<file path="src/rtl/xor_rotl_arbiter.sv">
// xor_rotl_arbiter
//   Round-robin front end for a shared XOR-then-rotate-left datapath.
//   NUM_REQ requesters offer (A, B, rot) under valid/ready. One requester
//   is granted per cycle. Its rotl(A ^ B, rot mod DATA_WIDTH) is captured,
//   together with its index, in a single registered output slot that the
//   downstream side can stall.
//
// Ports
//   clk         rising-edge clock
//   resetn      synchronous active-low reset
//   req_valid   per-requester request valid
//   req_ready   per-requester accept (one-hot or zero)
//   req_a/b     operands, requester i at [i*DATA_WIDTH +: DATA_WIDTH]
//   req_rot     rotate-left amount, requester i at [i*SEL_W +: SEL_W]
//   out_valid   output slot holds a result
//   out_ready   downstream accept
//   out_data    rotated result
//   out_id      index of the requester that produced out_data
//   done_count  results handed downstream, wraps at 16 bits
module xor_rotl_arbiter #(
  parameter int DATA_WIDTH = 8,
  parameter int NUM_REQ    = 4,
  localparam int SEL_W     = $clog2(DATA_WIDTH) + 1,
  localparam int ID_W      = (NUM_REQ > 2) ? $clog2(NUM_REQ) : 1
) (
  input  logic                          clk,
  input  logic                          resetn,
  input  logic [NUM_REQ-1:0]            req_valid,
  output logic [NUM_REQ-1:0]            req_ready,
  input  logic [NUM_REQ*DATA_WIDTH-1:0] req_a,
  input  logic [NUM_REQ*DATA_WIDTH-1:0] req_b,
  input  logic [NUM_REQ*SEL_W-1:0]      req_rot,
  output logic                          out_valid,
  input  logic                          out_ready,
  output logic [DATA_WIDTH-1:0]         out_data,
  output logic [ID_W-1:0]               out_id,
  output logic [15:0]                   done_count
);

  localparam int SHIFT_W = $clog2(DATA_WIDTH);

  typedef enum logic {
    SLOT_EMPTY = 1'b0,
    SLOT_FULL  = 1'b1
  } slot_e;

  slot_e                   slot_q, slot_d;
  logic [DATA_WIDTH-1:0]   out_data_q, out_data_d;
  logic [ID_W-1:0]         out_id_q, out_id_d;
  logic [ID_W-1:0]         last_ptr_q, last_ptr_d;
  logic [15:0]             done_count_q, done_count_d;

  logic                    grant_found;
  logic [ID_W-1:0]         grant_id;
  logic [ID_W-1:0]         cand;
  logic                    can_accept;
  logic                    accept;
  logic                    out_xfer;

  logic [DATA_WIDTH-1:0]   op_x;
  logic [SHIFT_W-1:0]      shamt;
  logic [2*DATA_WIDTH-1:0] doubled;
  logic [DATA_WIDTH-1:0]   result;

  // Round-robin search: start one past the last winner and wrap upward.
  always_comb begin
    grant_found = 1'b0;
    grant_id    = '0;
    cand        = '0;
    for (int off = 1; off <= NUM_REQ; off++) begin
      // NOTE: blocking assignments here -- cand is written and read in the
      // same evaluation pass, which only works with '=' in combinational code.
      cand = ID_W'((int'(last_ptr_q) + off) % NUM_REQ);
      if (!grant_found && req_valid[cand]) begin
        grant_found = 1'b1;
        grant_id    = cand;
      end
    end
  end

  // Reset is folded in so req_ready stays low in any cycle resetn is low.
  assign can_accept = resetn & ((slot_q == SLOT_EMPTY) | out_ready);
  assign accept     = grant_found & can_accept;
  assign req_ready  = accept ? (NUM_REQ'(1) << grant_id) : '0;
  assign out_xfer   = (slot_q == SLOT_FULL) & out_ready;

  // Shared datapath on the granted requester's operands. The upper half of
  // {x, x} << s equals (x << s) | (x >> (W - s)) and is exact for s = 0.
  assign op_x    = req_a[grant_id*DATA_WIDTH +: DATA_WIDTH]
                 ^ req_b[grant_id*DATA_WIDTH +: DATA_WIDTH];
  assign shamt   = req_rot[grant_id*SEL_W +: SHIFT_W];
  assign doubled = {op_x, op_x} << shamt;
  assign result  = doubled[2*DATA_WIDTH-1 -: DATA_WIDTH];

  // Slot next state and captured result.
  always_comb begin
    slot_d       = slot_q;
    out_data_d   = out_data_q;
    out_id_d     = out_id_q;
    last_ptr_d   = last_ptr_q;
    done_count_d = done_count_q;

    if (out_xfer) begin
      done_count_d = done_count_q + 16'd1;
    end

    case (slot_q)
      SLOT_EMPTY: if (accept) slot_d = SLOT_FULL;
      SLOT_FULL:  if (!accept && out_ready) slot_d = SLOT_EMPTY;
      default:    slot_d = SLOT_EMPTY;
    endcase

    // A stalled full slot has can_accept low, so its contents stay put.
    if (accept) begin
      out_data_d = result;
      out_id_d   = grant_id;
      last_ptr_d = grant_id;
    end
  end

  always_ff @(posedge clk) begin
    if (!resetn) begin
      // NOTE: the output data/id registers are reset too, because their
      // post-reset value (zero) is visible on the ports.
      slot_q       <= SLOT_EMPTY;
      out_data_q   <= '0;
      out_id_q     <= '0;
      last_ptr_q   <= ID_W'(NUM_REQ - 1);
      done_count_q <= '0;
    end else begin
      // NOTE: non-blocking assignments for every state register.
      slot_q       <= slot_d;
      out_data_q   <= out_data_d;
      out_id_q     <= out_id_d;
      last_ptr_q   <= last_ptr_d;
      done_count_q <= done_count_d;
    end
  end

  assign out_valid  = (slot_q == SLOT_FULL);
  assign out_data   = out_data_q;
  assign out_id     = out_id_q;
  assign done_count = done_count_q;

endmodule

</file>
<file path="config.mk">
export PLATFORM = ihp-sg13g2
export DESIGN_NAME = xor_rotl_arbiter
export DESIGN_NICKNAME = d
export VERILOG_FILES = /design/src/rtl/xor_rotl_arbiter.sv
export SDC_FILE = /design/constraint.sdc
export NUM_CORES = 1
export LEC_CHECK = 0
export ABC_AREA = 1
export BUFFER_PORTS_ARGS = -buffer_cell sg13g2_buf_2
export CORE_AREA = 22 22 130 133
export DETAILED_ROUTE_END_ITERATION = 8
export DIE_AREA = 0 0 152 155
export PLACE_DENSITY = 0.75
export RECOVER_POWER = 100
export SLEW_MARGIN = 10
export SYNTH_ARGS = -nofsm -noshare
export SYNTH_HDL_FRONTEND = slang
export SYNTH_SLANG_ARGS = --single-unit
</file>
<file path="constraint.sdc">
create_clock -name clk -period 2 [get_ports clk]
set_clock_uncertainty 0.2 [all_clocks]
set_input_delay 0.1 -clock clk [delete_from_list [all_inputs] [get_ports clk]]
set_output_delay 0.1 -clock clk [all_outputs]
set_load 0.05 [all_outputs]
</file>
After elaboration in Yosys (flattened, before gate mapping)
Cells that the tools add are included.

Register bits after elaboration: 29. Word-level logic and storage cells: 53. Input port bits: 87. Output and inout port bits: 31.

Bitwise gates (word level): 6. Add/sub/neg operators: 5. Multiplexer cells: 20. Reduce and logical (&&, ||, !) cells: 8. Order comparisons: 4. Shift operators: 5.

Operator list (number): $shiftx A32 B6 Y8 (2); $add A16 B1 Y16 const B (1); $shiftx A16 B5 Y3 (1); $shl A16 B3 Y16 (1); $lt A2 B3 Y1 const B (4); $mux W1 (10); $bmux W1 S2 (4); $mux W2 (4); $xor A8 B8 Y8 (1); $add A2 B1 Y2 const B (2); $add A2 B2 Y2 const B (2); $logic_and A1 B1 Y1 (4); $logic_not A1 Y1 (4); $mux W4 (1); $shl A1 B2 Y4 const A (1); $and A1 B1 Y1 (3); $pmux W1 S2 (1); $not A1 Y1 (1); $or A1 B1 Y1 (1).

Longest topological paths before layout
Gate-level depths: netlist (run 1).

Depth after elaboration: 18. Depth in mapped cells: 26. Gate-level depth less buffers: 26.

Least setup slack after synthesis (run 1)
No wires, ideal clock.

Kind: reg2reg. Start point: register done_count_q[1], in the netlist done_count[1]. End point: register done_count_q[15], in the netlist done_count[15]. Library setup time: 0.130 ns. Arrival time: 1.756 ns. Path buffers: 0. Data required time: 1.670 ns. Path slack: -0.085 ns. Stages on the path, launching flop included: 27. Clock period less this slack: 2.085 ns. Path through: dfrbpq_1 nand3_1 nor2_2 nand2_2 inv_2 nand2_1 inv_2 nand2_1 inv_2 nand2_1 inv_2 nand2_1 inv_2 nand2_1 inv_2 nand2_1 inv_2 nand2_1 inv_2 nand2_2 inv_2 nand2_1 inv_2 nand2_2 nor2b_2 nor2_1 nor3_1.

Cells in the longest elaborated chain, start to end: 1.

Ends and longest elaborated chain: start: declaration (line 51) `logic [15:0] done_count_q, done_count_d;`; start signal: assignment (line 136) `done_count_q <= done_count_d;`; $add A16 B1 Y16 (line 104) `done_count_d = done_count_q + 16'd1;`.

Every way passes these cells. A chain may end at the register's enable or synchronous reset.

Worst setup path after layout (run 1)
Start point: register last_ptr_q[0]. End point: register out_data_q[6], in the netlist out_data[6].

Cells in the longest elaborated chain, start to end: 16. Elaborated cells on any way between the ends: 32. Those cells by class: add/sub: 4; shift: 4; mux: 16; bitwise: 2; reduce/logical: 6.

Ends and longest elaborated chain: start: declaration (line 50) `logic [ID_W-1:0] last_ptr_q, last_ptr_d;`; start signal: assignment (line 128) `last_ptr_q <= ID_W'(NUM_REQ - 1);`; start signal: assignment (line 135) `last_ptr_q <= last_ptr_d;`; $add A2 B1 Y2 (line 73) `cand = ID_W'((int'(last_ptr_q) + off) % NUM_REQ);`; $bmux W1 S2 (line 74) `if (!grant_found && req_valid[cand]) begin`; $mux W1 (not written as such) (line 74); $mux W1 (line 74); $logic_not A1 Y1 (line 74); $logic_and A1 B1 Y1 (line 74); $mux W1 (line 74); $logic_not A1 Y1 (line 74); $logic_and A1 B1 Y1 (line 74); $mux W1 (line 74); $logic_not A1 Y1 (line 74); $logic_and A1 B1 Y1 (line 74); $mux W2 (line 74); $shiftx A32 B6 Y8 (on tied branches) (line 89, 90); $xor A8 B8 Y8 (line 90) `^ req_b[grant_id*DATA_WIDTH +: DATA_WIDTH];`; $shl A16 B3 Y16 (line 92) `assign doubled = {op_x, op_x} << shamt;`; end signal: assignment (line 133) `out_data_q <= out_data_d;`; end: declaration (line 48) `logic [DATA_WIDTH-1:0] out_data_q, out_data_d;`.

Several ways; a longest one is shown, not always the timed one. The select of a mux whose other input is x is not followed.

==> flow_metrics.tcl, run 1 <==
set metrics [dict create \
    yosys_warnings 1 \
    start_kind "flop" \
    slew_headroom_pct 90.5 \
    drt.antenna.violating_nets 0 \
    grt_usage_pct 8.27 \
    clockRootBuffer "buf_4" \
    rr_startpoint "last_ptr_q[0]" \
    initial_core_util_pct 46.5 \
    synth-seq-area-share_pct 25.9 \
    synth_area_sq_um 5480 \
    drc 0 \
    nWellTaps 0 \
    fin_crit_ps 2180 \
    slowest_stage "dfrbpq_2" \
    drv_slew 0 \
    drv_cap 0 \
    dr_wl_metal3_um 6110 \
    routabilityCongestion 0.584 \
    grt_setup_unrepaired "true" \
    slowest_delay_ps 220 \
    vias 3632 \
    drv_fanout 0 \
    layout_commonest_cell "nand2_1" \
    setup_tns_ps -1140 \
    syn_inst 502 \
    routed_wl_um 14700 \
    critical_path_arrival_ps 2060 \
    cts_tree "built" \
    placed_area_sq_um 7010 \
    io_pins 118 \
    gr-total-overflow 0 \
    violations "setup timing" \
    wl_metal2_um 8100 \
    drt_first_pass_iters 4 \
    worst_hold_path.endpoint "done_count[4]" \
    routed-wl-metal4_um 461 \
    die_area_sq_um 23600 \
    area_growth_pct 37.2 \
    cts_sinks 29 \
    num_antenna_cells 0 \
    syn_avg_cell_area_sq_um 10.9 \
    worst_setup_path_end_kind "flop" \
    layout.cells.most_common_list "nand2_1, buf_2, buf_1" \
    ys_seq_elements 29 \
    fin_ws_ps -177 \
    hp-class "input port to flop" \
    grt_pass1_wl_um 22500 \
    tightest_slew_ps 239 \
    r2r_slack_ps -180 \
    grt_pass1_vias 3618 \
    hold_start "out_ready" \
    finalSetupViolCount 8 \
    fp.dieH_um 155 \
    yosys.area_share.simple_pct 57.3 \
    synth_xor_area_share_pct 0.530 \
    core_sq_um 11800 \
    r2r_end "out_data[6]" \
    die_w_um 152 \
    dpl.hpwl_um 12200 \
    detail_route.wl_per_cell_um 20.2 \
    synth_mux_area_share_pct 0 \
    clkTransAtPathRegs_ps 40 \
    design_area_sq_um 7520 \
    final_nets 809 \
    synth_compound_area_share_pct 3.97 \
    antenna_found_initial 0 \
    critPathKind "flop to flop" \
    synth_comb_area_leader "simple AND/OR/NAND/NOR gates" \
    grt_max_degree 9 \
    layout-drive-gt1-share_pct 30.5 \
    finalHoldViolations 0 \
    whs_path_depth 7 \
    finalCritPeriodShare_pct 109 \
    status "complete, but fails checks" \
    worst_r2r_path_depth 21 \
    drt-initial-drc-count 221 \
    fmax_ghz 0.459 \
    path_max_fanout 8 \
    numCtsBuffers 9 \
    yosys.cell_types.count 26 \
    cts_max_path_buffers 2 \
    htree_levels 3 \
    worstSkewPairLatency_ps 210 \
    nFillCells 677 \
    avgViaCountPerCell 5.00 \
    critPathRequiredTime_ps 1880 \
    cp_cell_sequence "buf_2 -> nand2_2 -> nand2_2 -> nor2_2 -> nand2_2 -> nand2_2 -> nand2_2 -> nand2_2 -> nand2_2 -> nor2_2 -> buf_1 -> nand2_1 -> inv_1 -> nor2_1 -> nand2_1 -> nand2_1 -> nand3_1 -> nand3_1 -> nand3_1 -> nand3_1 -> a21oi_2" \
    crit_path_frequent_cell "nand2_2" \
    num_rows 29 \
    portBuffers 113 \
]
## per-stage QoR
step | instances | hold slack (ps) | util (%) | worst slack [ps]
finish | 727 | 59.1 | 63.8 | -177
global route | 727 | 64.4 | 63.8 | -345
CTS | 710 | 107 | 62.1 | -160
detailed placement | 687 | 71.9 | 59.5 | -214
global placement | 687 | 69.9 | 59.5 | -135
floorplan | 530 | -12.6 | - | 11.0
## worst max-delay path, delay by kind of cell, from the launching register on
kind / cells / cell delay, ps
DFF: 1 / 220
AOI/OAI and AO/OA: 1 / 100
and+or+nand+nor: 17 / 1280
buffers and inverters: 3 / 240
## flip-flops by register name, summed over array words and instances, names as in the netlist
| signal | flops |
|---|---|
| done_count | 16 |
| out_valid | 1 |
| out_data | 8 |
| out_id | 2 |
| last_ptr_q | 2 |
## synth_stat cells
master	number	area, sq um
a21oi_1	9	81.6
a21oi_2	5	72.6
and2_1	2	18.1
buf_1	3	21.8
buf_16	1	45.4
buf_2	2	18.1
buf_4	5	72.6
buf_8	6	142
dfrbpq_1	29	1420
inv_1	46	250
inv_2	13	94.3
inv_4	2	21.8
nand2_1	122	885
nand2_2	40	435
nand2b_1	2	18.1
nand3_1	81	735
nand4_1	2	21.8
nor2_1	62	450
nor2_2	10	109
nor2b_1	22	200
nor2b_2	4	50.8
nor3_1	24	218
o21ai_1	7	63.5
tiehi	1	7.26
xnor2_1	1	14.5
xor2_1	1	14.5
## cell families (layout without fill, tap and decap cells)
logic type,count (synthesis),count (layout)
simple gates,371,371
other cells,1,29
xor+xnor,2,2
buf+inv,78,275
compound gates,21,21
flops,29,29
## routing by layer
layer / vias to the layer above / share of wire [%] / GRT usage (%)
Metal5: - / 0 / 0
Metal4: 0 / 3.1 / 0.159
Metal3: 65 / 42 / 12.3
Metal2: 1552 / 55 / 21.9
Metal1: 2015 / - / -
## cell type report
class	instances	area, sq um	area share (%)
Sequential cell	29	1430	19.0
Timing Repair Buffer	198	1870	24.8
Tie cell	29	210	2.80
Multi-Input combinational cell	394	3470	46.2
Clock inverter	3	16.3	0.217
Clock buffer	13	160	2.12
Inverter	61	370	4.92
## repair_timing
item,in CTS,in global routing
setup buffers,5,16
resized for setup,11,30
pin swaps,9,21
endpoints found under the hold margin,6,2
hold buffers,2,2
setup endpoints to repair,10,16
## worst max path at each step
stage	start	end	slack [ps]	cells past startpoint
after floorplan	done_count[1]	done_count[15]	10	26
after global placement	last_ptr_q[0]	out_data[5]	-130	20
after detailed placement	last_ptr_q[0]	out_data[4]	-210	20
after CTS	last_ptr_q[0]	out_data[6]	-160	19
after global routing	last_ptr_q[0]	out_data[6]	-350	19
final	last_ptr_q[0]	out_data[6]	-180	21
Power of run 1 is not shown: default switching activity piles up to over one toggle a cycle in this logic, so the estimate is an artifact.
==> run 2, diff against run 1 <==
- SETUP_SLACK_MARGIN: default -> 0.2
==> flow_metrics.tcl, run 2 (synthesis gave the netlist of run 1 again) <==
set metrics [dict create \
    num_rows 29 \
    fin_ws_ps -134 \
    die_w_um 152 \
    drv_fanout 0 \
    critical_path_arrival_ps 2030 \
    worst_setup_path_end_kind "flop" \
    drv_cap 0 \
    clkTransAtPathRegs_ps 40 \
    tightest_slew_ps 248 \
    avgViaCountPerCell 5.13 \
    area_growth_pct 43.2 \
    num_antenna_cells 0 \
    fin_crit_ps 2130 \
    drt-initial-drc-count 264 \
    grt_setup_unrepaired "true" \
    violations "setup timing" \
    gr-total-overflow 0 \
    cts_sinks 29 \
    drt_first_pass_iters 4 \
    slew_headroom_pct 90.1 \
    core_sq_um 11800 \
    layout_commonest_cell "buf_1" \
    drc 0 \
    grt_usage_pct 8.75 \
    fp.dieH_um 155 \
    layout.cells.most_common_list "buf_1, nand2_1, buf_2" \
    die_area_sq_um 23600 \
    grt_pass1_wl_um 23900 \
    io_pins 118 \
    portBuffers 113 \
    clockRootBuffer "buf_4" \
    cts_max_path_buffers 2 \
    cts_tree "built" \
    numCtsBuffers 9 \
    status "complete, but fails checks" \
    hp-class "input port to flop" \
    antenna_found_initial 0 \
    dpl.hpwl_um 12300 \
    start_kind "flop" \
    drv_slew 0 \
    whs_ps 17.0 \
    initial_core_util_pct 46.5 \
    fmax_ghz 0.469 \
    nFillCells 666 \
    finalCritPeriodShare_pct 107 \
    htree_levels 3 \
    routabilityCongestion 0.564 \
    nWellTaps 0 \
    critPathKind "flop to flop" \
    finalSetupViolCount 9 \
    vias 3861 \
    critPathRequiredTime_ps 1890 \
    worstSkewPairLatency_ps 220 \
    grt_max_degree 9 \
    largest_reg_flops 16 \
    finalHoldViolations 0 \
    path_max_fanout 7 \
    drt.antenna.violating_nets 0 \
    routed_wl_um 15200 \
    grt_pass1_vias 3723 \
    layout-drive-gt1-share_pct 32.8 \
    final_nets 835 \
    detail_route.wl_per_cell_um 20.2 \
]
## run 2: cell count changes in the layout (fill, tap and decap cells not counted), sizes merged
cell / before / now
buf: 208 / 233
## run 2: layer usage
metal	track usage (%)	wire, um	vias up
Metal1	-	-	2060
Metal2	25.0	8760	1652
Metal3	11.7	5560	149
Metal4	0.159	866	0
Metal5	0	0	-
## run 2: area by class of cell
| class | instances | area, sq um | share of cell area (%) |
|---|---|---|---|
| inverters | 61 | 367 | 4.67 |
| flip-flops and latches | 29 | 1430 | 18.2 |
| clock buffers | 12 | 152 | 1.94 |
| clock inverters | 3 | 16.3 | 0.208 |
| tie cells | 29 | 210 | 2.68 |
| multi-input cells | 394 | 3560 | 45.4 |
| repair buffers | 224 | 2120 | 27.0 |
## run 2: critical path, stage by stage, from the launching register on
cell      delay, ps
dfrbpq_2        200
buf_2            90
nor2_2           80
nor2_2           60
nand2_2          40
nand2_2          60
nor2_2           80
nor2_2           50
inv_1            40
nand2_2         100
buf_1           100
nor2_2           90
buf_8           110
buf_8            70
nand2_2          50
nand2_2          40
nor2_2           50
nand2_2          50
nand3_1         110
nand3_1          80
nand3_1         110
nand3_1          70
a21oi_2          60
## run 2: repair_timing
action / in CTS / in global routing
pin swaps: 38 / 20
setup buffers: 25 / 17
endpoints found under the setup margin: 14 / 16
endpoints found under the hold margin: 5 / 0
gates resized for setup: 40 / 12
hold buffers: 3 / 0
## run 2: path summary, 6_finish.rpt
| kind | startpoint | to | cells past startpoint | slack, ps |
|---|---|---|---|---|
| min reg2reg | out_id[0] | out_id[0] | 2 | 110 |
| max | last_ptr_q[0] | out_data[2] | 22 | -130 |
| min | out_ready | done_count[0] | 4 | 20 |
| max reg2reg | last_ptr_q[0] | out_data[2] | 22 | -130 |
## run 2: stage by stage
stage | utilization (%) | setup TNS [ps] | cell area, sq um | instances | setup slack, ps
floorplan | - | 0 | 5740 | 530 | 92.6
global placement | 60.3 | -509 | 7110 | 692 | -72.5
detailed placement | 60.3 | -1100 | 7110 | 692 | -152
CTS | 65.5 | -906 | 7720 | 735 | -123
global route | 66.6 | -2760 | 7850 | 752 | -315
finish | 66.6 | -1050 | 7850 | 752 | -134
Power of run 2 is left out for the same reason.
==> run 3, diff against run 2 <==
- CORE_AREA: 22 22 130 133 -> 22 22 129 132
- CTS_BUF_LIST: default -> sg13g2_buf_4
- DIE_AREA: 0 0 152 155 -> 0 0 151 154
- PLACE_DENSITY: 0.75 -> 0.76
==> flow_metrics.tcl, run 3 (synthesis gave the netlist of run 1 again) <==
set metrics [dict create \
    critical_path_arrival_ps 2100 \
    num_antenna_cells 0 \
    finalHoldViolations 0 \
    finalCritPeriodShare_pct 110 \
    drv_slew 0 \
    layout.cells.most_common_list "buf_1, buf_2, nand2_1" \
    tightest_slew_ps 241 \
    antenna_found_initial 0 \
    area_growth_pct 48.0 \
    die_w_um 151 \
    fin_ws_ps -200 \
    cts_sinks 29 \
    drv_cap 0 \
    routabilityCongestion 0.566 \
    drt-initial-drc-count 273 \
    grt_pass1_wl_um 23900 \
    start_kind "flop" \
    slew_headroom_pct 90.4 \
    dpl.hpwl_um 12200 \
    layout-drive-gt1-share_pct 34.4 \
    final_util_pct 71.9 \
    initial_core_util_pct 48.6 \
    grt_pass1_vias 3706 \
    die_area_sq_um 23300 \
    place_ws_ps -165 \
    grt_max_degree 9 \
    portBuffers 113 \
    clkTransAtPathRegs_ps 40 \
    status "complete, but fails checks" \
    num_rows 28 \
    critPathKind "flop to flop" \
    cts_max_path_buffers 2 \
    htree_levels 3 \
    drt_first_pass_iters 4 \
    detail_route.wl_per_cell_um 20.7 \
    fp.dieH_um 154 \
    vias 4006 \
    avgViaCountPerCell 5.16 \
    layout_commonest_cell "buf_1" \
    core_sq_um 11300 \
    drc 0 \
    critPathRequiredTime_ps 1900 \
    cts_tree "built" \
    io_pins 118 \
    drv_fanout 0 \
    grt_setup_unrepaired "true" \
    final_nets 859 \
    largest_reg_flops 16 \
    drt.antenna.violating_nets 0 \
    routed_wl_um 16100 \
    numCtsBuffers 9 \
    clockRootBuffer "buf_4" \
    violations "setup timing" \
    gr-total-overflow 0 \
    path_max_fanout 7 \
    fin_crit_ps 2200 \
    nWellTaps 0 \
    fmax_ghz 0.455 \
    grt_usage_pct 8.95 \
    worst_setup_path_end_kind "flop" \
    worstSkewPairLatency_ps 220 \
    hp-class "flop to flop" \
    finalSetupViolCount 11 \
]
==> run 3: cell count changes in the layout (fill, tap and decap cells not counted), moves of 2 or more <==
cell / before / now
buf_1: 107 / 117
buf_2: 96 / 106
nor2_1: 51 / 42
nor2_2: 21 / 30
inv_1: 49 / 53
buf_4: 15 / 13
buf_8: 15 / 17
inv_2: 13 / 11
inv_4: 2 / 4
nand2_1: 98 / 100
nand2_2: 64 / 62
==> run 3: worst max-delay path: stages (launching register included) <==
cell and delay [ps]:
dfrbpq_2 230, buf_1 90, nor2_2 80, nor2_2 70, nand2_2 40, nand2_2 60, nor2_2 90, nor2_2 60
inv_2 30, nand2_2 120, buf_2 120, nand2_2 90, buf_2 110, o21ai_1 70, nor2_2 130, buf_8 120
nand3_1 120, nand3_1 60, nand3_1 100, a21oi_2 70
==> run 3: area by class of cell <==
cell class | instances | area [sq um]
multi-input combinational | 394 | 3600
fill | 610 | 3170
timing repair buffer | 248 | 2330
sequential | 29 | 1430
inverter | 61 | 374
tie | 29 | 210
clock buffer | 9 | 131
clock inverter | 7 | 38.1
==> run 3: metrics by stage <==
| stage | hold WS [ps] | area [sq um] | std cells | TNS, ps |
|---|---|---|---|---|
| final | 105 | 8110 | 777 | -1640 |
| after detailed placement | 70.4 | 7120 | 696 | -1260 |
| after global placement | 71.0 | 7120 | 696 | -766 |
| after CTS | 1.57 | 7760 | 746 | -1070 |
| after global routing | 119 | 8110 | 777 | -3430 |
| after floorplan | -12.6 | 5740 | 530 | 0 |
==> run 3: final timing paths <==
kind | from | to | slack [ps] | cells after the start
worst max-delay path | last_ptr_q[0] | out_data[6] | -200 | 19
worst min-delay path | out_data[3] | out_data[3] | 110 | 2
worst max register to register | last_ptr_q[0] | out_data[6] | -200 | 19
worst min register to register | out_data[3] | out_data[3] | 110 | 2
==> run 3: metal layers <==
layer / GRT usage [%] / wire length (um)
Metal4: 0.216 / 720
Metal5: 0 / 24
Metal3: 12.4 / 5890
Metal2: 24.5 / 9420
==> run 3: timing repair <==
action | 4_1_cts | 5_1_grt
endpoints found under the hold margin | 5 | 1
hold buffers | 3 | 1
gates resized for setup | 37 | 38
endpoints found under the setup margin | 14 | 16
setup buffers | 31 | 30
pin swaps | 39 | 31
Power of run 3 is left out for the same reason.
